This run uses the ASAP7 PDK with modified .lib files. The gates' delay, capacitance and power values were changed, so the results differ from those of the original ASAP7. The other PDK files (.lef, .gds, wire RC) are unchanged.

--- src/rtl/irq_timer_ctrl.sv ---
// ---------------------------------------------------------------------------
// irq_timer_ctrl
//
// Interrupt source block for the core's 4-bit `interrupt` input. Two event
// sources are latched as pending bits:
//   - a reloadable down-counting machine timer
//   - an asynchronous external line (synchronized, rising-edge detected)
// One prioritized request is presented at a time. It is held stable until
// the core acknowledges trap entry. Further requests are then masked until
// the core retires `mret`.
//
// Ports:
//   clk          in   single clock, rising edge
//   rst          in   synchronous, active-high reset
//   timer_en     in   timer decrements while high
//   reload_wr    in   loads reload register and counter from reload_data
//   reload_data  in   [TIMER_WIDTH] new reload value
//   ext_inter    in   asynchronous external request; only its rising edge counts
//   int_ack      in   one-cycle pulse when the core takes the presented trap
//   is_mret      in   one-cycle pulse when the core retires mret
//   interrupt    out  [4] registered request code (0000 none, 0001 timer, 0010 ext)
//   busy         out  trap in service
//   timer_count  out  [TIMER_WIDTH] current counter value
// ---------------------------------------------------------------------------
module irq_timer_ctrl #(
    parameter int unsigned TIMER_WIDTH = 16,
    parameter int unsigned SYNC_STAGES = 2
) (
    input  logic                   clk,
    input  logic                   rst,
    input  logic                   timer_en,
    input  logic                   reload_wr,
    input  logic [TIMER_WIDTH-1:0] reload_data,
    input  logic                   ext_inter,
    input  logic                   int_ack,
    input  logic                   is_mret,
    output logic [3:0]             interrupt,
    output logic                   busy,
    output logic [TIMER_WIDTH-1:0] timer_count
);

    typedef enum logic [1:0] {
        IDLE    = 2'd0,
        REQ     = 2'd1,
        SERVICE = 2'd2
    } state_t;

    localparam logic [3:0] CODE_NONE  = 4'b0000;
    localparam logic [3:0] CODE_TIMER = 4'b0001;
    localparam logic [3:0] CODE_EXT   = 4'b0010;

    localparam logic [TIMER_WIDTH-1:0] TIMER_ONE = {{(TIMER_WIDTH-1){1'b0}}, 1'b1};

    // -----------------------------------------------------------------------
    // External line: SYNC_STAGES-deep synchronizer plus one edge-detect flop
    // -----------------------------------------------------------------------
    logic [SYNC_STAGES-1:0] sync_q;
    logic                   ext_prev_q;
    logic                   ext_rise;

    always_ff @(posedge clk) begin
        if (rst) begin
            sync_q     <= '0;
            ext_prev_q <= 1'b0;
        end else begin
            sync_q     <= {sync_q[SYNC_STAGES-2:0], ext_inter};
            ext_prev_q <= sync_q[SYNC_STAGES-1];
        end
    end

    assign ext_rise = sync_q[SYNC_STAGES-1] & ~ext_prev_q;

    // -----------------------------------------------------------------------
    // Machine timer
    // -----------------------------------------------------------------------
    logic [TIMER_WIDTH-1:0] reload_reg;
    logic [TIMER_WIDTH-1:0] count;
    logic                   timer_fire;

    // A reload write takes the cycle, so it suppresses the underflow event.
    assign timer_fire = timer_en & ~reload_wr & (count == '0);

    always_ff @(posedge clk) begin
        if (rst) begin
            reload_reg <= '1;
            count      <= '1;
        end else if (reload_wr) begin
            reload_reg <= reload_data;
            count      <= reload_data;
        end else if (timer_en) begin
            if (count == '0) begin
                count <= reload_reg;
            end else begin
                count <= count - TIMER_ONE;
            end
        end
    end

    assign timer_count = count;

    // -----------------------------------------------------------------------
    // Request FSM
    // -----------------------------------------------------------------------
    state_t     state_q;
    state_t     state_d;
    logic [3:0] code_q;
    logic [3:0] code_d;
    logic       timer_pending_q;
    logic       ext_pending_q;
    logic       clr_timer;
    logic       clr_ext;

    always_comb begin
        state_d   = state_q;
        code_d    = code_q;
        clr_timer = 1'b0;
        clr_ext   = 1'b0;
        case (state_q)
            IDLE: begin
                // Timer has priority over the external line.
                if (timer_pending_q) begin
                    code_d  = CODE_TIMER;
                    state_d = REQ;
                end else if (ext_pending_q) begin
                    code_d  = CODE_EXT;
                    state_d = REQ;
                end
            end
            REQ: begin
                // The latched code is held until the ack; no preemption.
                if (int_ack) begin
                    clr_timer = (code_q == CODE_TIMER);
                    clr_ext   = (code_q == CODE_EXT);
                    code_d    = CODE_NONE;
                    state_d   = SERVICE;
                end
            end
            SERVICE: begin
                if (is_mret) begin
                    state_d = IDLE;
                end
            end
            default: begin
                code_d  = CODE_NONE;
                state_d = IDLE;
            end
        endcase
    end

    always_ff @(posedge clk) begin
        if (rst) begin
            state_q <= IDLE;
            code_q  <= CODE_NONE;
        end else begin
            state_q <= state_d;
            code_q  <= code_d;
        end
    end

    // A new event in the same cycle as the clear wins, so nothing is lost.
    always_ff @(posedge clk) begin
        if (rst) begin
            timer_pending_q <= 1'b0;
            ext_pending_q   <= 1'b0;
        end else begin
            timer_pending_q <= timer_fire | (timer_pending_q & ~clr_timer);
            ext_pending_q   <= ext_rise   | (ext_pending_q   & ~clr_ext);
        end
    end

    assign interrupt = code_q;
    assign busy      = (state_q == SERVICE);

endmodule

--- config.mk ---
export PLATFORM = asap7
export DESIGN_NAME = irq_timer_ctrl
export DESIGN_NICKNAME = d
export VERILOG_FILES = /design/src/rtl/irq_timer_ctrl.sv
export SDC_FILE = /design/constraint.sdc
export NUM_CORES = 1
export LEC_CHECK = 0
export ABC_AREA = 1
export BUFFER_PORTS_ARGS = -buffer_cell BUFx2_ASAP7_75t_R
export CORE_UTILIZATION = 40
export CORNER = WC
export DETAILED_ROUTE_END_ITERATION = 12
export PLACE_DENSITY = 0.64
export SYNTH_ARGS = -nofsm -noshare
export SYNTH_HDL_FRONTEND = slang
export SYNTH_SLANG_ARGS = --single-unit
export TNS_END_PERCENT = 50
export WC_NLDM_LIB_FILES = /design/modified/asap7sc7p5t_AO_RVT_SS_nldm_211120.lib /design/modified/asap7sc7p5t_INVBUF_RVT_SS_nldm_220122.lib /design/modified/asap7sc7p5t_OA_RVT_SS_nldm_211120.lib /design/modified/asap7sc7p5t_SIMPLE_RVT_SS_nldm_211120.lib /design/modified/asap7sc7p5t_SEQ_RVT_SS_nldm_220123.lib
--- constraint.sdc ---
# times in ps, capacitances in fF
create_clock -name clk -period 440 [get_ports clk]
set_input_delay 44 -clock clk [delete_from_list [all_inputs] [get_ports clk]]
set_output_delay 44 -clock clk [all_outputs]
set_load 1 [all_outputs]
--- asap7_excerpts/config.mk ---
# Excerpt of asap7/config.mk
# A value set with ?= is a default, which the design's own settings replace.
export DONT_USE_CELLS          = *x1p*_ASAP7* *xp*_ASAP7*
export DONT_USE_CELLS          += SDF* ICG*
export MIN_ROUTING_LAYER       ?= M2
export MIN_CLK_ROUTING_LAYER   ?= M4
export MAX_ROUTING_LAYER       ?= M7
--- asap7_excerpts/tech.lef ---
# Excerpt of asap7/lef/asap7_tech_1x_201209.lef
LAYER M2
  TYPE ROUTING ;
  DIRECTION HORIZONTAL ;
  WIDTH 0.018 ;
  PITCH 0.045 0.036 ;
END M2
LAYER M3
  TYPE ROUTING ;
  DIRECTION VERTICAL ;
  PITCH 0.036 ;
  WIDTH 0.018 ;
END M3
LAYER M4
  TYPE ROUTING ;
  DIRECTION HORIZONTAL ;
  PITCH 0.048 ;
  WIDTH 0.024 ;
END M4
LAYER M5
  TYPE ROUTING ;
  DIRECTION VERTICAL ;
  PITCH 0.048 ;
  WIDTH 0.024 ;
END M5
LAYER M6
  TYPE ROUTING ;
  DIRECTION HORIZONTAL ;
  PITCH 0.064 ;
  WIDTH 0.032 ;
END M6
LAYER M7
  TYPE ROUTING ;
  DIRECTION VERTICAL ;
  PITCH 0.064 ;
  WIDTH 0.032 ;
  TYPE ROUTING ;
  DIRECTION VERTICAL ;
END M7
# Excerpt of asap7/lef/asap7sc7p5t_28_R_1x_220121a.lef
SITE asap7sc7p5t
  CLASS CORE ;
  SIZE 0.054 BY 0.270 ;
END asap7sc7p5t
--- asap7_excerpts/setRC.tcl ---
# Excerpt of asap7/setRC.tcl
# Resistance in kohm and capacitance in fF, per um of wire. Final timing uses extracted values instead.
set_layer_rc -layer M2 -resistance 4.62311E-02 -capacitance 1.84542E-01
set_layer_rc -layer M3 -resistance 3.63251E-02 -capacitance 1.53955E-01
set_layer_rc -layer M4 -resistance 2.03083E-02 -capacitance 1.89434E-01
set_layer_rc -layer M5 -resistance 1.93005E-02 -capacitance 1.71593E-01
set_layer_rc -layer M6 -resistance 1.18619E-02 -capacitance 1.76146E-01
set_layer_rc -layer M7 -resistance 1.25311E-02 -capacitance 1.47030E-01
set_wire_rc -signal -resistance 3.23151E-02 -capacitance 1.73323E-01
set_wire_rc -clock -resistance 5.13971E-02 -capacitance 1.44549E-01
--- asap7_excerpts/modified/cells.lib ---
/* Modified .lib (not the original ASAP7 values) */
/* Excerpt of the modified library that the flow read. Cells: for some kinds of gate, the type with
   the most total area after synthesis of the first run. Some cells of the worst setup path after
   layout of the first run are included. Delay tables are given for some arcs of that path, cut to
   the rows and columns near its slews and loads. The other tables are samples, cut to their first
   index points. All files have the units and conditions of the first. Other cells, attributes and
   tables are omitted. */
/* /design/modified/asap7sc7p5t_AO_RVT_SS_nldm_211120.lib (modified) */
library (asap7sc7p5t_AO_RVT_SS_nldm_211120) {
  delay_model : table_lookup;
  capacitive_load_unit (1,ff);
  leakage_power_unit : "1pW";
  time_unit : "1ps";
  voltage_unit : "1V";
  nom_voltage : 0.63;
  lu_table_template (delay_template_7x7_x1) {
    variable_1 : input_net_transition;
    variable_2 : total_output_net_capacitance;
  }
  power_lut_template (power_template_7x7_x1) {
    variable_1 : input_transition_time;
    variable_2 : total_output_net_capacitance;
  }
  cell (AO21x1_ASAP7_75t_R) {
    area : 0.08748;
    leakage_power () {
      value : 718.006;
    }
    pin (Y) {
      direction : output;
      function : "(A1 * A2) + (B)";
      timing () {
        related_pin : "A1";
        timing_sense : positive_unate;
        timing_type : combinational;
        cell_rise (delay_template_7x7_x1) {
          index_1 ("5, 10");
          index_2 ("0.72, 1.44");
          values ( \
            "33.116, 40.1629", \
            "34.8107, 41.8617" \
          );
        }
      }
      internal_power () {
        related_pin : "B";
        when : "(!A1 * !A2)";
        rise_power (power_template_7x7_x1) {
          index_1 ("5, 10, 20");
          index_2 ("0.72, 1.44");
          values ( \
            "0.0924755, 0.0955091", \
            "0.0897968, 0.0929478", \
            "0.0848717, 0.0876597" \
          );
        }
      }
    }
    pin (A1) {
      direction : input;
      capacitance : 0.571102;
      rise_capacitance : 0.571102;
      fall_capacitance : 0.562837;
    }
    pin (A2) {
      direction : input;
      capacitance : 0.58636;
      rise_capacitance : 0.586096;
      fall_capacitance : 0.58636;
    }
    pin (B) {
      direction : input;
      capacitance : 0.587347;
      rise_capacitance : 0.583129;
      fall_capacitance : 0.587347;
    }
  }
}
/* /design/modified/asap7sc7p5t_INVBUF_RVT_SS_nldm_220122.lib (modified) */
library (asap7sc7p5t_INVBUF_RVT_SS_nldm_211120) {
  lu_table_template (delay_template_7x7_x1) {
    variable_1 : input_net_transition;
    variable_2 : total_output_net_capacitance;
  }
  cell (BUFx2_ASAP7_75t_R) {
    area : 0.0729;
    leakage_power () {
      value : 924.091;
    }
    pin (Y) {
      direction : output;
      function : "A";
    }
    pin (A) {
      direction : input;
      capacitance : 0.41533;
      rise_capacitance : 0.41533;
      fall_capacitance : 0.415227;
    }
  }
  cell (BUFx3_ASAP7_75t_R) {
    area : 0.08748;
    pin (Y) {
      direction : output;
      function : "A";
      timing () {
        related_pin : "A";
        timing_sense : positive_unate;
        timing_type : combinational;
        cell_fall (delay_template_7x7_x1) {
          index_1 ("40, 80");
          index_2 ("1.44, 2.88");
          values ( \
            "36.6688, 39.9993", \
            "47.1576, 50.8074" \
          );
        }
      }
    }
    pin (A) {
      direction : input;
      capacitance : 0.48192;
      rise_capacitance : 0.481878;
      fall_capacitance : 0.48192;
    }
  }
  cell (INVx1_ASAP7_75t_R) {
    area : 0.04374;
    leakage_power () {
      value : 275.792;
    }
    pin (Y) {
      direction : output;
      function : "!A";
    }
    pin (A) {
      direction : input;
      capacitance : 0.572978;
      rise_capacitance : 0.572978;
      fall_capacitance : 0.572331;
    }
  }
  cell (INVx2_ASAP7_75t_R) {
    area : 0.05832;
    pin (Y) {
      direction : output;
      function : "!A";
      timing () {
        related_pin : "A";
        timing_sense : negative_unate;
        timing_type : combinational;
        cell_rise (delay_template_7x7_x1) {
          index_1 ("20, 40");
          index_2 ("1.44, 2.88, 5.76");
          values ( \
            "16.4502, 22.1031, 32.6823", \
            "21.7783, 29.6889, 41.2275" \
          );
        }
      }
    }
    pin (A) {
      direction : input;
      capacitance : 1.09827;
      rise_capacitance : 1.09827;
      fall_capacitance : 1.09657;
    }
  }
}
/* /design/modified/asap7sc7p5t_OA_RVT_SS_nldm_211120.lib (modified) */
library (asap7sc7p5t_OA_RVT_SS_nldm_211120) {
  lu_table_template (delay_template_7x7_x1) {
    variable_1 : input_net_transition;
    variable_2 : total_output_net_capacitance;
  }
  power_lut_template (power_template_7x7_x1) {
    variable_1 : input_transition_time;
    variable_2 : total_output_net_capacitance;
  }
  cell (OAI21x1_ASAP7_75t_R) {
    area : 0.11664;
    leakage_power () {
      value : 916.421;
    }
    pin (Y) {
      direction : output;
      function : "(!A1 * !A2) + (!B)";
      timing () {
        related_pin : "A2";
        timing_sense : negative_unate;
        timing_type : combinational;
        cell_fall (delay_template_7x7_x1) {
          index_1 ("20, 40");
          index_2 ("0.72, 1.44");
          values ( \
            "15.2189, 18.615", \
            "19.2632, 23.1837" \
          );
        }
      }
      internal_power () {
        related_pin : "B";
        when : "(!A1 * A2)";
        rise_power (power_template_7x7_x1) {
          index_1 ("5, 10, 20");
          index_2 ("0.72, 1.44, 2.88");
          values ( \
            "0.437326, 0.442798, 0.447599", \
            "0.429552, 0.435012, 0.442754", \
            "0.419069, 0.426424, 0.431584" \
          );
        }
      }
    }
    pin (A1) {
      direction : input;
      capacitance : 0.802027;
      rise_capacitance : 0.802027;
      fall_capacitance : 0.794414;
    }
    pin (A2) {
      direction : input;
      capacitance : 0.682006;
      rise_capacitance : 0.682006;
      fall_capacitance : 0.680549;
    }
    pin (B) {
      direction : input;
      capacitance : 0.910697;
      rise_capacitance : 0.909979;
      fall_capacitance : 0.910697;
    }
  }
}
/* /design/modified/asap7sc7p5t_SIMPLE_RVT_SS_nldm_211120.lib (modified) */
library (asap7sc7p5t_SIMPLE_RVT_SS_nldm_211120) {
  lu_table_template (delay_template_7x7_x1) {
    variable_1 : input_net_transition;
    variable_2 : total_output_net_capacitance;
  }
  cell (AND2x2_ASAP7_75t_R) {
    area : 0.08748;
    leakage_power () {
      value : 1400.25;
    }
    pin (Y) {
      direction : output;
      function : "(A * B)";
      timing () {
        related_pin : "B";
        timing_sense : positive_unate;
        timing_type : combinational;
        cell_rise (delay_template_7x7_x1) {
          index_1 ("20, 40, 80");
          index_2 ("1.44, 2.88");
          values ( \
            "49.2936, 57.7934", \
            "58.7317, 67.1968", \
            "72.5529, 81.2679" \
          );
        }
      }
    }
    pin (A) {
      direction : input;
      capacitance : 0.536995;
      rise_capacitance : 0.536995;
      fall_capacitance : 0.524585;
    }
    pin (B) {
      direction : input;
      capacitance : 0.588466;
      rise_capacitance : 0.587866;
      fall_capacitance : 0.588466;
    }
  }
  cell (NAND2x1_ASAP7_75t_R) {
    area : 0.08748;
    leakage_power () {
      value : 744.527;
    }
    pin (Y) {
      direction : output;
      function : "(!A) + (!B)";
    }
    pin (A) {
      direction : input;
      capacitance : 0.943397;
      rise_capacitance : 0.943397;
      fall_capacitance : 0.910268;
    }
    pin (B) {
      direction : input;
      capacitance : 0.942933;
      rise_capacitance : 0.942839;
      fall_capacitance : 0.942933;
    }
  }
  cell (NAND2x2_ASAP7_75t_R) {
    area : 0.1458;
    pin (Y) {
      direction : output;
      function : "(!A) + (!B)";
      timing () {
        related_pin : "B";
        timing_sense : negative_unate;
        timing_type : combinational;
        cell_fall (delay_template_7x7_x1) {
          index_1 ("20, 40, 80");
          index_2 ("1.44, 2.88, 5.76");
          values ( \
            "14.4003, 18.1986, 24.8575", \
            "18.5031, 23.7761, 31.9732", \
            "23.6991, 30.9898, 42.2038" \
          );
        }
      }
    }
    pin (A) {
      direction : input;
      capacitance : 1.82704;
      rise_capacitance : 1.82704;
      fall_capacitance : 1.76494;
    }
    pin (B) {
      direction : input;
      capacitance : 1.94917;
      rise_capacitance : 1.94917;
      fall_capacitance : 1.94681;
    }
  }
  cell (NOR2x1_ASAP7_75t_R) {
    area : 0.08748;
    leakage_power () {
      value : 852.094;
    }
    pin (Y) {
      direction : output;
      function : "(!A * !B)";
    }
    pin (A) {
      direction : input;
      capacitance : 0.770968;
      rise_capacitance : 0.748735;
      fall_capacitance : 0.770968;
    }
    pin (B) {
      direction : input;
      capacitance : 0.783636;
      rise_capacitance : 0.783636;
      fall_capacitance : 0.782223;
    }
  }
  cell (NOR2x2_ASAP7_75t_R) {
    area : 0.1458;
    pin (Y) {
      direction : output;
      function : "(!A * !B)";
      timing () {
        related_pin : "A";
        timing_sense : negative_unate;
        timing_type : combinational;
        cell_rise (delay_template_7x7_x1) {
          index_1 ("5, 10, 20, 40, 80");
          index_2 ("1.44, 2.88, 5.76, 11.52");
          values ( \
            "20.1662, 26.9887, 40.4592, 67.2552", \
            "22.5106, 29.3805, 42.9014, 69.7449", \
            "26.5597, 33.4739, 47.046, 73.9017", \
            "32.0178, 40.1855, 54.6053, 81.4363", \
            "38.6282, 49.0156, 66.5194, 96.4121" \
          );
        }
      }
    }
    pin (A) {
      direction : input;
      capacitance : 1.48431;
      rise_capacitance : 1.442;
      fall_capacitance : 1.48431;
    }
    pin (B) {
      direction : input;
      capacitance : 1.58032;
      rise_capacitance : 1.58032;
      fall_capacitance : 1.57825;
    }
  }
  cell (OR3x1_ASAP7_75t_R) {
    area : 0.08748;
    leakage_power () {
      value : 1009.46;
    }
    pin (Y) {
      direction : output;
      function : "(A) + (B) + (C)";
      timing () {
        related_pin : "A";
        timing_sense : positive_unate;
        timing_type : combinational;
        cell_rise (delay_template_7x7_x1) {
          index_1 ("5, 10, 20");
          index_2 ("0.72, 1.44");
          values ( \
            "20.2133, 25.3341", \
            "22.0458, 27.1917", \
            "25.7002, 30.8189" \
          );
        }
      }
    }
    pin (A) {
      direction : input;
      capacitance : 0.648031;
      rise_capacitance : 0.648031;
      fall_capacitance : 0.647158;
    }
    pin (B) {
      direction : input;
      capacitance : 0.602866;
      rise_capacitance : 0.595085;
      fall_capacitance : 0.602866;
    }
    pin (C) {
      direction : input;
      capacitance : 0.60348;
      rise_capacitance : 0.592938;
      fall_capacitance : 0.60348;
    }
  }
  cell (TIELOx1_ASAP7_75t_R) {
    area : 0.04374;
    leakage_power () {
      value : 0.840158;
    }
    pin (L) {
      direction : output;
      function : "0";
    }
  }
  cell (XOR2x2_ASAP7_75t_R) {
    area : 0.16038;
    leakage_power () {
      value : 1645.77;
    }
    pin (Y) {
      direction : output;
      function : "(A * !B) + (!A * B)";
      timing () {
        related_pin : "A";
        timing_sense : positive_unate;
        timing_type : combinational;
        when : "!B";
        cell_rise (delay_template_7x7_x1) {
          index_1 ("5, 10");
          index_2 ("1.44, 2.88, 5.76");
          values ( \
            "46.6511, 55.2738, 70.1307", \
            "48.7081, 57.3124, 72.1588" \
          );
        }
      }
    }
    pin (A) {
      direction : input;
      capacitance : 0.762529;
      rise_capacitance : 0.705156;
      fall_capacitance : 0.762529;
    }
    pin (B) {
      direction : input;
      capacitance : 0.81104;
      rise_capacitance : 0.81104;
      fall_capacitance : 0.803837;
    }
  }
}
/* /design/modified/asap7sc7p5t_SEQ_RVT_SS_nldm_220123.lib (modified) */
library (asap7sc7p5t_SEQ_RVT_SS_nldm_220123) {
  lu_table_template (delay_template_7x7) {
    variable_1 : input_net_transition;
    variable_2 : total_output_net_capacitance;
  }
  power_lut_template (passive_power_template_7x1) {
    variable_1 : input_transition_time;
  }
  cell (DFFHQNx1_ASAP7_75t_R) {
    area : 0.2916;
    leakage_power () {
      value : 2046.36;
    }
    pin (QN) {
      direction : output;
      function : "IQN";
      timing () {
        related_pin : "CLK";
        timing_sense : non_unate;
        timing_type : rising_edge;
        cell_rise (delay_template_7x7) {
          index_1 ("20, 40, 80");
          index_2 ("1.44, 2.88");
          values ( \
            "109.896, 126.664", \
            "119.005, 135.773", \
            "132.888, 149.659" \
          );
        }
      }
    }
    pin (CLK) {
      direction : input;
      capacitance : 0.513634;
      rise_capacitance : 0.513552;
      fall_capacitance : 0.513634;
      internal_power () {
        when : "(!D * !QN)";
        fall_power (passive_power_template_7x1) {
          index_1 ("5, 10, 20");
          values ( \
            "0.410685, 0.408771, 0.405043" \
          );
        }
      }
    }
    pin (D) {
      direction : input;
      capacitance : 0.603435;
      rise_capacitance : 0.603435;
      fall_capacitance : 0.596456;
    }
    ff (IQN,IQNN) {
      clocked_on : "CLK";
      next_state : "!D";
    }
  }
}
Results with the modified .lib:
======== Use of the excerpt's cells after synthesis of the first run ========
instances and area
  cell              count  area of all instances (um^2)
  DFFHQNx1          41     11.956
  AO21x1            53     4.636
  OAI21x1           31     3.616
  INVx1             68     2.974
  NAND2x1           28     2.449
  NOR2x1            18     1.575
  NAND2x2           5      0.729
  NOR2x2            5      0.729
  XOR2x2            4      0.642
  BUFx2             8      0.583
  OR3x1             6      0.525
  INVx2             6      0.350
  AND2x2            2      0.175
  BUFx3             2      0.175
  TIELOx1           1      0.044
  other types (14)  29     3.499
  all cells         307    34.657

======== Cell delays on the worst setup path of the routed design of the first run ========
Loads are pin plus wire capacitance. Wire resistance can move a delay away from a plain table lookup.
start of the path
  kind .................................... reg-to-reg
  clock arrival at the launching flip-flop .. 82.1 ps
arc by arc
  cell      arc        transitions   wire delay to the input (ps)  input transition (ps)  fanout  load (fF)  cell delay (ps)
  DFFHQNx1  CLK -> QN  rise -> rise  0.0                           68.3                   2       2.57       141.9
  NAND2x2   B -> Y     rise -> fall  0.2                           73.8                   3       2.66       28.7
  NOR2x2    A -> Y     fall -> rise  0.2                           32.6                   3       4.99       47.8
  NAND2x2   B -> Y     rise -> fall  0.5                           69.2                   5       4.21       33.7
  BUFx3     A -> Y     fall -> fall  0.5                           40.4                   1       1.65       37.2
  NOR2x2    A -> Y     fall -> rise  0.2                           13.7                   2       1.48       24.1
  AND2x2    B -> Y     rise -> rise  0.2                           36.0                   1       0.84       53.3
  OAI21x1   A2 -> Y    rise -> fall  0.1                           22.5                   1       1.17       17.9
  INVx2     A -> Y     fall -> rise  0.1                           39.9                   1       0.64       17.4
at the end point
  data arrival time ....................... 485.9 ps
  required time ........................... 494.3 ps
  slack ................................... 8.4 ps

Results with the modified .lib:
==> results of run 1 <==
-- cell usage in the layout, fill, tap and decap left out, types with 4 or more instances in the layout --
cell	count
INVx1	68
AO21x1	53
BUFx2	47
DFFHQNx1	41
BUFx3	32
OAI21x1	31
NAND2x1	28
NOR2x1	16
INVx2	7
NOR2x2	7
OR3x1	6
NAND2x2	5
OR2x2	5
NAND3x1	4
XOR2x2	4
AOI21x1	4
-- per-stage QoR --
| stage | power (mW) | instances |
|---|---|---|
| 2_1_floorplan | 0.153 | 308 |
| 3_3_place_gp | 0.171 | 424 |
| 3_5_place_dp | 0.171 | 424 |
| 4_1_cts | 0.216 | 440 |
| 5_1_grt | 0.224 | 447 |
| 6_report | 0.216 | 447 |
-- synth_stat cells, types with 2 or more instances --
cell and count:
AOI21x1 4, AO21x1 53, BUFx3 2, NAND2x1 28, NAND2x2 5, NOR2x1 18, AND2x2 2, INVx1 68
INVx3 2, XOR2x2 4, NOR2x2 5, BUFx2 8, OAI21x1 31, INVx2 6, OR2x2 5, DFFHQNx1 41
OR3x1 6, OR4x1 4, NAND3x1 5
-- where the power goes --
part / switching (mW) / internal [mW] / total [mW]
combinational: 0.0372 / 0.0391 / 0.0765
sequential: 0.00604 / 0.0875 / 0.0936
clock: 0.0310 / 0.0150 / 0.0460
total: 0.0743 / 0.142 / 0.216
-- path summary, 6_finish.rpt --
check / from / to / slack [ps]
setup / recovery: timer_count[1] / timer_pending_q / 8
hold / removal: reload_data[12] / timer_count[12] / 9
setup reg to reg: timer_count[1] / timer_pending_q / 8
hold reg to reg: sync_q[0] / sync_q[1] / 105
-- worst register-to-register path, delay by kind of cell, from the launching register on --
family / cells / stage delay, ps
compound gates: 1 / 18
buf+inv: 2 / 55
simple gates: 5 / 189
flops: 1 / 142
-- layout make-up --
class / instances / area [sq um]
fillers: 505 / 42.2
inverters: 76 / 3.47
multi-input cells: 178 / 18.5
well taps: 68 / 1.98
clock buffers: 5 / 0.365
repair buffers: 75 / 6.01
flip-flops and latches: 41 / 12.0
tie cells: 2 / 0.0875
clock inverters: 2 / 0.160
-- cells by family after synthesis --
logic type             share of synthesized area (%)
AND/OR/NAND/NOR                                 23.9
buffers and inverters                           12.6
AO/OA/AOI/OAI                                   26.5
XOR/XNOR                                        2.36
flip-flops                                      34.5
other                                          0.126
-- metal layers --
layer  part of all wire, %  track usage [%]  wire [um]
M2                      43             16.0        285
M3                      45             12.8        296
M4                     8.9             2.31         59
M5                     3.5             2.23         23
M6                       0                0          0
M7                       0                0          0
-- repair_timing --
action                                  CTS  global route
endpoints found under the setup margin    5            11
setup buffers                             8             7
gates resized for setup                   2             2
hold endpoints to repair                  1             0
hold buffers                              1             0
pin swaps                                 6            10
==> flow_summary.json, run 1 <==
{
  "hold_path.class": "input port to flop",
  "finalSetupTns_ps": 0,
  "num_antenna_cells": 0,
  "start_util_pct": 40.9,
  "numPortBuffers": 41,
  "die_area_sq_um": 128,
  "synthFlopType": "DFFHQNx1",
  "clock_path_buffers": 2,
  "cp.required_ps": 494,
  "dpl.hpwl_um": 513,
  "vias": 2635,
  "worstPathArrival_ps": 486,
  "setup_viol": 0,
  "yosysSeqAreaShare_pct": 34.5,
  "maxCapViolations": 0,
  "worst-path-stages": 8,
  "rows": 34,
  "final_core_util_pct": 50.2,
  "period_needed_ps": 432,
  "cts_made_buffers": 5,
  "drc": 0,
  "wl_per_cell_um": 1.49,
  "insertion_delay_ps": 83,
  "path_buf_inv": 2,
  "crit_fanout": 5,
  "synth_async_sr_flop_share_pct": 0,
  "yosys.area.top_type": "DFFHQNx1",
  "routed_via_density": 5.89,
  "critical_path.startpoint_type": "flop",
  "leakage_nw": 262,
  "ys_types": 29,
  "fmax_mhz": 2320,
  "syn_inst": 307,
  "drive_gt1_share_pct": 31.1,
  "grt.total_usage_pct": 6.78,
  "ir_drop_mv": 1.47,
  "syn_to_final_growth_pct": 22.8,
  "timing.final.crit_share_pct": 98.1,
  "htreeDepth": 2,
  "crit_type": "flop to flop",
  "yosysWarningCount": 1,
  "worst_slew_pin_slew_ps": 158,
  "hold_viol_final": 0,
  "die_w_um": 11.3,
  "grt_pass1_vias": 2497,
  "ys_seq_elements": 41,
  "core_area_sq_um": 84.8,
  "setup_ws_ps": 8.38,
  "grt_setup_unrepaired": "yes",
  "clockRootBuffer": "BUFx2",
  "cts_tree": "done",
  "pre_cts_slack_ps": 5.99,
  "fin_area_sq_um": 42.6,
  "syn_avg_cell_area_sq_um": 0.113,
  "final_antenna_net_count": 0,
  "yosysTopAreaCellShare_pct": 34.5,
  "wirelength_um": 664,
  "clk_pin_slew_ps": 68,
  "fin_skew_ps": 11.6,
  "grt_max_degree": 24,
  "drtIter0Drc": 36,
  "gp_congestion": 0.583,
  "slowest_delay_ps": 142,
  "crit_family": "simple AND/OR/NAND/NOR gates",
  "fp.dieH_um": 11.3,
  "netlist_area_sq_um": 34.7,
  "powerDensity_nw_per_um2": 5080,
  "grt-ovfl-total": 0,
  "outcome": "complete, no violations",
  "place_area_sq_um": 40.3,
  "nNetsFinal": 402,
  "whs_path_depth": 5,
  "worst_path_max_delay_cell": "DFFHQNx1",
  "holdWs_ps": 8.96,
  "io_pins": 44,
  "cp-end-kind": "flop",
  "cts_sinks": 41,
  "slew_headroom_pct": 50.6,
  "synth.area.top_cells": "DFFHQNx1 34%, AO21x1 13%, OAI21x1 10%",
  "reg2regPathDepth": 8,
  "drv_slew": 0,
  "grt_first_pass_wirelength_um": 1110,
  "critical_path.cell_chain": "NAND2x2 -> NOR2x2 -> NAND2x2 -> BUFx3 -> NOR2x2 -> AND2x2 -> OAI21x1 -> INVx2",
  "dr.pass1.iters": 4
}
No activity file was read; power rests on OpenSTA's default activity.
==> run 2: changes to the inputs <==
--- a/config.mk
+++ b/config.mk
@@ -7,10 +7,10 @@
 export LEC_CHECK = 0
 export ABC_AREA = 1
 export BUFFER_PORTS_ARGS = -buffer_cell BUFx2_ASAP7_75t_R
-export CORE_UTILIZATION = 40
+export CORE_UTILIZATION = 51
 export CORNER = WC
 export DETAILED_ROUTE_END_ITERATION = 12
-export PLACE_DENSITY = 0.64
+export PLACE_DENSITY = 0.77
 export SYNTH_ARGS = -nofsm -noshare
 export SYNTH_HDL_FRONTEND = slang
 export SYNTH_SLANG_ARGS = --single-unit
Results with the modified .lib:
==> run 2 against run 1 <==
The run now ends with setup timing unresolved. Non-clock buffer count down 7. Final cell count down 3.1%. Sequential share of layout area up 0.59 points. Power up 0.38%. Utilization up 12 points. Clock-buffer cell count unchanged. Critical path type unchanged. Critical endpoint is now timer_count[3]. Largest power group unchanged.
==> flow_summary.json, run 2 (synthesized netlist as in run 1, its figures left out) <==
{
  "intPower_mw": 0.141,
  "slew_headroom_pct": 53.3,
  "cp.required_ps": 496,
  "pre_cts_slack_ps": 0.543,
  "fmax_mhz": 2260,
  "hold_viol_final": 0,
  "dpl.hpwl_um": 505,
  "crit_path_start": "timer_count[4]",
  "grt_setup_unrepaired": "yes",
  "setup_ws_ps": -1.53,
  "insertion_delay_ps": 82,
  "nNetsFinal": 395,
  "wirelength_um": 631,
  "leakage_nw": 255,
  "final_core_util_pct": 62.7,
  "worstHoldEndpoint": "timer_count[12]",
  "setup_viol": 2,
  "maxCapViolations": 0,
  "clkPwrFrac_pct": 22.4,
  "io_pins": 44,
  "grt_first_pass_wirelength_um": 1050,
  "worst_r2r_endpoint": "timer_count[3]",
  "hold_path.class": "input port to flop",
  "timing.final.crit_share_pct": 100,
  "core_area_sq_um": 66.5,
  "powerDensity_nw_per_um2": 5200,
  "wl_m4_um": 75,
  "crit_type": "flop to flop",
  "routedLengthm2_um": 244,
  "worstPathArrival_ps": 497,
  "clock_path_buffers": 2,
  "fp.dieH_um": 10.2,
  "final_cell_mix": "66 x INVx1, 53 x AO21x1, 47 x BUFx2",
  "vias": 2565,
  "final_antenna_net_count": 0,
  "seqCellArea_sq_um": 12.0,
  "critical_path.startpoint_type": "flop",
  "dr.pass1.iters": 3,
  "cts_tree": "done",
  "cts_made_buffers": 5,
  "switching_power_mw": 0.0759,
  "grt-ovfl-total": 0,
  "share_comb_of_total_power_pct": 34.2,
  "holdWs_ps": 2.97,
  "drtIter0Drc": 31,
  "routed-wl-m3_um": 288,
  "routed_via_density": 5.92,
  "multi_input_area_sq_um": 18.4,
  "whs_path_depth": 5,
  "r2r_slack_ps": -2,
  "outcome": "finished with violations",
  "layout_commonest_cell": "INVx1",
  "numPortBuffers": 41,
  "period_needed_ps": 442,
  "violations": "setup timing",
  "cp-end-kind": "flop",
  "ir_drop_mv": 1.50,
  "die_area_sq_um": 105,
  "grt_pass1_vias": 2468,
  "grt_max_degree": 24,
  "start_util_pct": 52.1,
  "reg2regPathDepth": 7,
  "drc": 0,
  "wl_per_cell_um": 1.46,
  "die_w_um": 10.2,
  "worstHoldStart": "reload_data[12]",
  "gp_congestion": 0.603,
  "num_antenna_cells": 0,
  "cts_sinks": 41,
  "worst_slew_pin_slew_ps": 149,
  "drv_slew": 0,
  "grt.total_usage_pct": 7.93,
  "clockRootBuffer": "BUFx2",
  "fin_skew_ps": 9.19,
  "htreeDepth": 2,
  "regToRegStartpoint": "timer_count[4]",
  "fill_cells": 365,
  "rows": 30,
  "clk_pin_slew_ps": 68,
  "crit_fanout": 6,
  "drive_gt1_share_pct": 30.0,
  "syn_to_final_growth_pct": 20.3,
  "p_total_mw": 0.217,
  "p_sw_share_pct": 35.0,
  "seqPwrFrac_pct": 43.5
}
[run 2: final cells by class]
class | instances | share of cell area, %
multi-input cells | 178 | 44.1
flip-flops and latches | 41 | 28.7
repair buffers | 68 | 12.9
inverters | 76 | 8.39
well taps | 60 | 4.20
clock buffers | 5 | 0.874
clock inverters | 3 | 0.594
tie cells | 2 | 0.210
[run 2: power groups by stage]
stage | clock (mW) | combinational [mW] | sequential [mW]
final | 0.0485 | 0.0741 | 0.0943
after global routing | 0.0519 | 0.0784 | 0.0949
after CTS | 0.0491 | 0.0730 | 0.0939
after detailed placement | 0 | 0.0726 | 0.0969
after global placement | 0 | 0.0719 | 0.0969
after floorplan | 0 | 0.0572 | 0.0957
[run 2: layer usage]
metal	vias up	part of all wire (%)	global-route usage, %
M2	1317	39	18.7
M6	0	0	0
M5	0	3.6	2.42
M4	31	12	2.92
M7	-	0	0
M3	141	46	14.7
M1	1076	-	-
[run 2: critical path: stages (launching register included)]
cell	delay (ps)
DFFHQNx1	142
NAND2x2	43
NOR2x2	45
NAND3x1	56
OR3x2	60
BUFx3	35
OAI21x1	14
OAI21x1	20
[run 2: worst max path at each step]
stage / end / slack, ps / cells past startpoint
2_1_floorplan: timer_count[10] / 0.8 / 8
3_3_place_gp: timer_count[7] / 10 / 6
3_5_place_dp: timer_count[7] / 0.5 / 6
4_1_cts: timer_count[5] / -1 / 7
5_1_grt: timer_count[5] / -14 / 7
6_report: timer_count[3] / -2 / 7
[run 2: metrics by stage]
step | setup TNS, ps | instance area [sq um] | cells
4_1_cts | -1.65 | 41.2 | 428
3_3_place_gp | 0 | 40.0 | 415
6_report | -1.65 | 41.7 | 433
3_5_place_dp | 0 | 40.0 | 415
2_1_floorplan | 0 | 34.7 | 308
5_1_grt | -122 | 41.7 | 433
[run 2: repair_timing]
action                                  in CTS  in global routing
endpoints found under the hold margin        1                  0
endpoints found under the setup margin       5                 17
setup buffers                                4                  5
pin swaps                                    3                  6
resized for setup                            2                  2
hold buffers                                 1                  0
==> run 3: changes to the inputs <==
--- a/config.mk
+++ b/config.mk
@@ -11,6 +11,7 @@
 export CORNER = WC
 export DETAILED_ROUTE_END_ITERATION = 12
 export PLACE_DENSITY = 0.77
+export RECOVER_POWER = 100
 export SYNTH_ARGS = -nofsm -noshare
 export SYNTH_HDL_FRONTEND = slang
 export SYNTH_SLANG_ARGS = --single-unit
Results with the modified .lib:
==> run 3 against run 2 <==
The run still ends with setup timing unresolved. Sequential power hardly changed. Sequential share of layout area grew 0.070 points. Via count grew 0.66%. Power down 0.35%. First-iteration DRC count increased by 13%. Final area is 0.24% lower. Critical path depth unchanged. Global-route usage did not move. Worst setup slack better by 0.45 ps. Combinational power shrank 0.8%. Clock skew up 0.18 ps. Largest cell class unchanged.
==> flow_summary.json, run 3 (synthesized netlist as in run 1, its figures left out) <==
{
  "place_area_sq_um": 40.0,
  "powerDensity_nw_per_um2": 5200,
  "drv_slew": 0,
  "clockRootBuffer": "BUFx2",
  "routedLengthm2_um": 247,
  "finalSetupTns_ps": -1.17,
  "worst_slew_pin_slew_ps": 149,
  "hold_viol_final": 0,
  "die_w_um": 10.2,
  "fp.dieH_um": 10.2,
  "timing.final.crit_share_pct": 100,
  "clock_path_buffers": 2,
  "regToRegStartpoint": "timer_count[4]",
  "whs_path_depth": 5,
  "worst_r2r_endpoint": "timer_count[3]",
  "numPortBuffers": 41,
  "critical_path.cell_chain": "NAND2x2 -> NOR2x2 -> NAND3x1 -> OR3x2 -> BUFx3 -> OAI21x1 -> OAI21x1",
  "hold_path.class": "input port to flop",
  "start_util_pct": 52.1,
  "setup_viol": 2,
  "grt_first_pass_wirelength_um": 1050,
  "fmax_mhz": 2270,
  "endpoint": "timer_count[3]",
  "layout_commonest_cell": "INVx1",
  "core_area_sq_um": 66.5,
  "ir_drop_mv": 1.51,
  "reg2regPathDepth": 7,
  "final_antenna_net_count": 0,
  "insertion_delay_ps": 82,
  "crit_type": "flop to flop",
  "drtIter0Drc": 35,
  "grt-ovfl-total": 0,
  "cts_tree": "done",
  "period_needed_ps": 441,
  "dpl.hpwl_um": 505,
  "nNetsFinal": 395,
  "worst_path_max_delay_cell": "DFFHQNx1",
  "die_area_sq_um": 105,
  "drc": 0,
  "io_pins": 44,
  "cp.required_ps": 496,
  "r2r_slack_ps": -1,
  "path_buf_inv": 1,
  "worstPathArrival_ps": 497,
  "htreeDepth": 2,
  "num_antenna_cells": 0,
  "cp-end-kind": "flop",
  "crit_path_start": "timer_count[4]",
  "violations": "setup timing",
  "p_total_mw": 0.216,
  "grt_setup_unrepaired": "yes",
  "grt.total_usage_pct": 7.93,
  "gp_congestion": 0.603,
  "cts_made_buffers": 5,
  "crit_family": "simple AND/OR/NAND/NOR gates",
  "grt_pass1_vias": 2468,
  "fin_skew_ps": 9.37,
  "final_cell_mix": "67 x INVx1, 53 x AO21x1, 53 x BUFx2",
  "leakage_nw": 253,
  "crit_fanout": 6,
  "slew_headroom_pct": 53.3,
  "syn_to_final_growth_pct": 20.0,
  "fin_area_sq_um": 41.6,
  "setup_ws_ps": -1.07,
  "routed_via_density": 5.96,
  "vias": 2582,
  "wl_per_cell_um": 1.46,
  "worst-path-stages": 7,
  "wl_m4_um": 72,
  "drive_gt1_share_pct": 29.8,
  "routed-wl-m3_um": 289,
  "crit_top_cell": "OAI21x1",
  "rows": 30,
  "clk_pin_slew_ps": 68,
  "maxCapViolations": 0,
  "top_layer": "M5",
  "critical_path.startpoint_type": "flop",
  "dr.pass1.iters": 3,
  "wirelength_um": 632,
  "slowest_delay_ps": 142,
  "final_core_util_pct": 62.6,
  "outcome": "finished with violations",
  "grt_max_degree": 24,
  "cts_sinks": 41
}
==> run 3: changes by cell type in the layout (fill, tap and decap cells not counted) <==
cell   before  now
BUFx2      47   53
BUFx3      25   19
INVx1      66   67
INVx2       8    7
==> run 3: timing repair <==
action | 4_1_cts | 5_1_grt
setup buffers | 4 | 5
hold endpoints to repair | 1 | 0
hold buffers | 1 | 0
gates resized for setup | 2 | 2
setup endpoints to repair | 5 | 17
pin swaps | 3 | 6
==> run 3: worst min path at each step <==
stage	startpoint	endpoint	slack, ps
6_report	reload_data[12]	timer_count[12]	3
5_1_grt	reload_data[12]	timer_count[12]	2
4_1_cts	reload_data[12]	timer_count[12]	3
3_5_place_dp	ext_inter	sync_q[0]	95
3_3_place_gp	ext_inter	sync_q[0]	94
2_1_floorplan	ext_inter	sync_q[0]	65
==> run 3: worst min-delay path: cells and delay by family <==
family	cells	cell delay (ps)
compound gates	1	18
buf+inv	2	39
simple gates	2	25
==> run 3: layout make-up <==
type | instances | area (sq um)
fill | 372 | 24.9
multi-input combinational | 178 | 18.4
sequential | 41 | 12.0
timing repair buffer | 68 | 5.31
inverter | 76 | 3.48
tap | 60 | 1.75
clock buffer | 5 | 0.365
clock inverter | 3 | 0.248
tie | 2 | 0.0875
==> run 3: stage by stage <==
step                      std cells  hold slack [ps]  setup slack [ps]
after floorplan                 308             64.5             0.811
after global placement          415             94.3              10.4
after detailed placement        415             94.6             0.543
after CTS                       428             3.43             -1.33
after global routing            433             1.67             -13.5
final                           433             2.98             -1.07
==> run 3: layer usage <==
| metal | vias to the layer above | global-route usage [%] |
|---|---|---|
| M3 | 144 | 14.7 |
| M7 | - | 0 |
| M2 | 1330 | 18.7 |
| M4 | 31 | 2.92 |
| M1 | 1077 | - |
| M5 | 0 | 2.42 |
| M6 | 0 | 0 |
==> run 3: power by group <==
group          switching [mW]  internal, mW
Combinational          0.0372        0.0362
Clock                  0.0321        0.0165
Sequential            0.00648        0.0875
Total                  0.0757         0.140
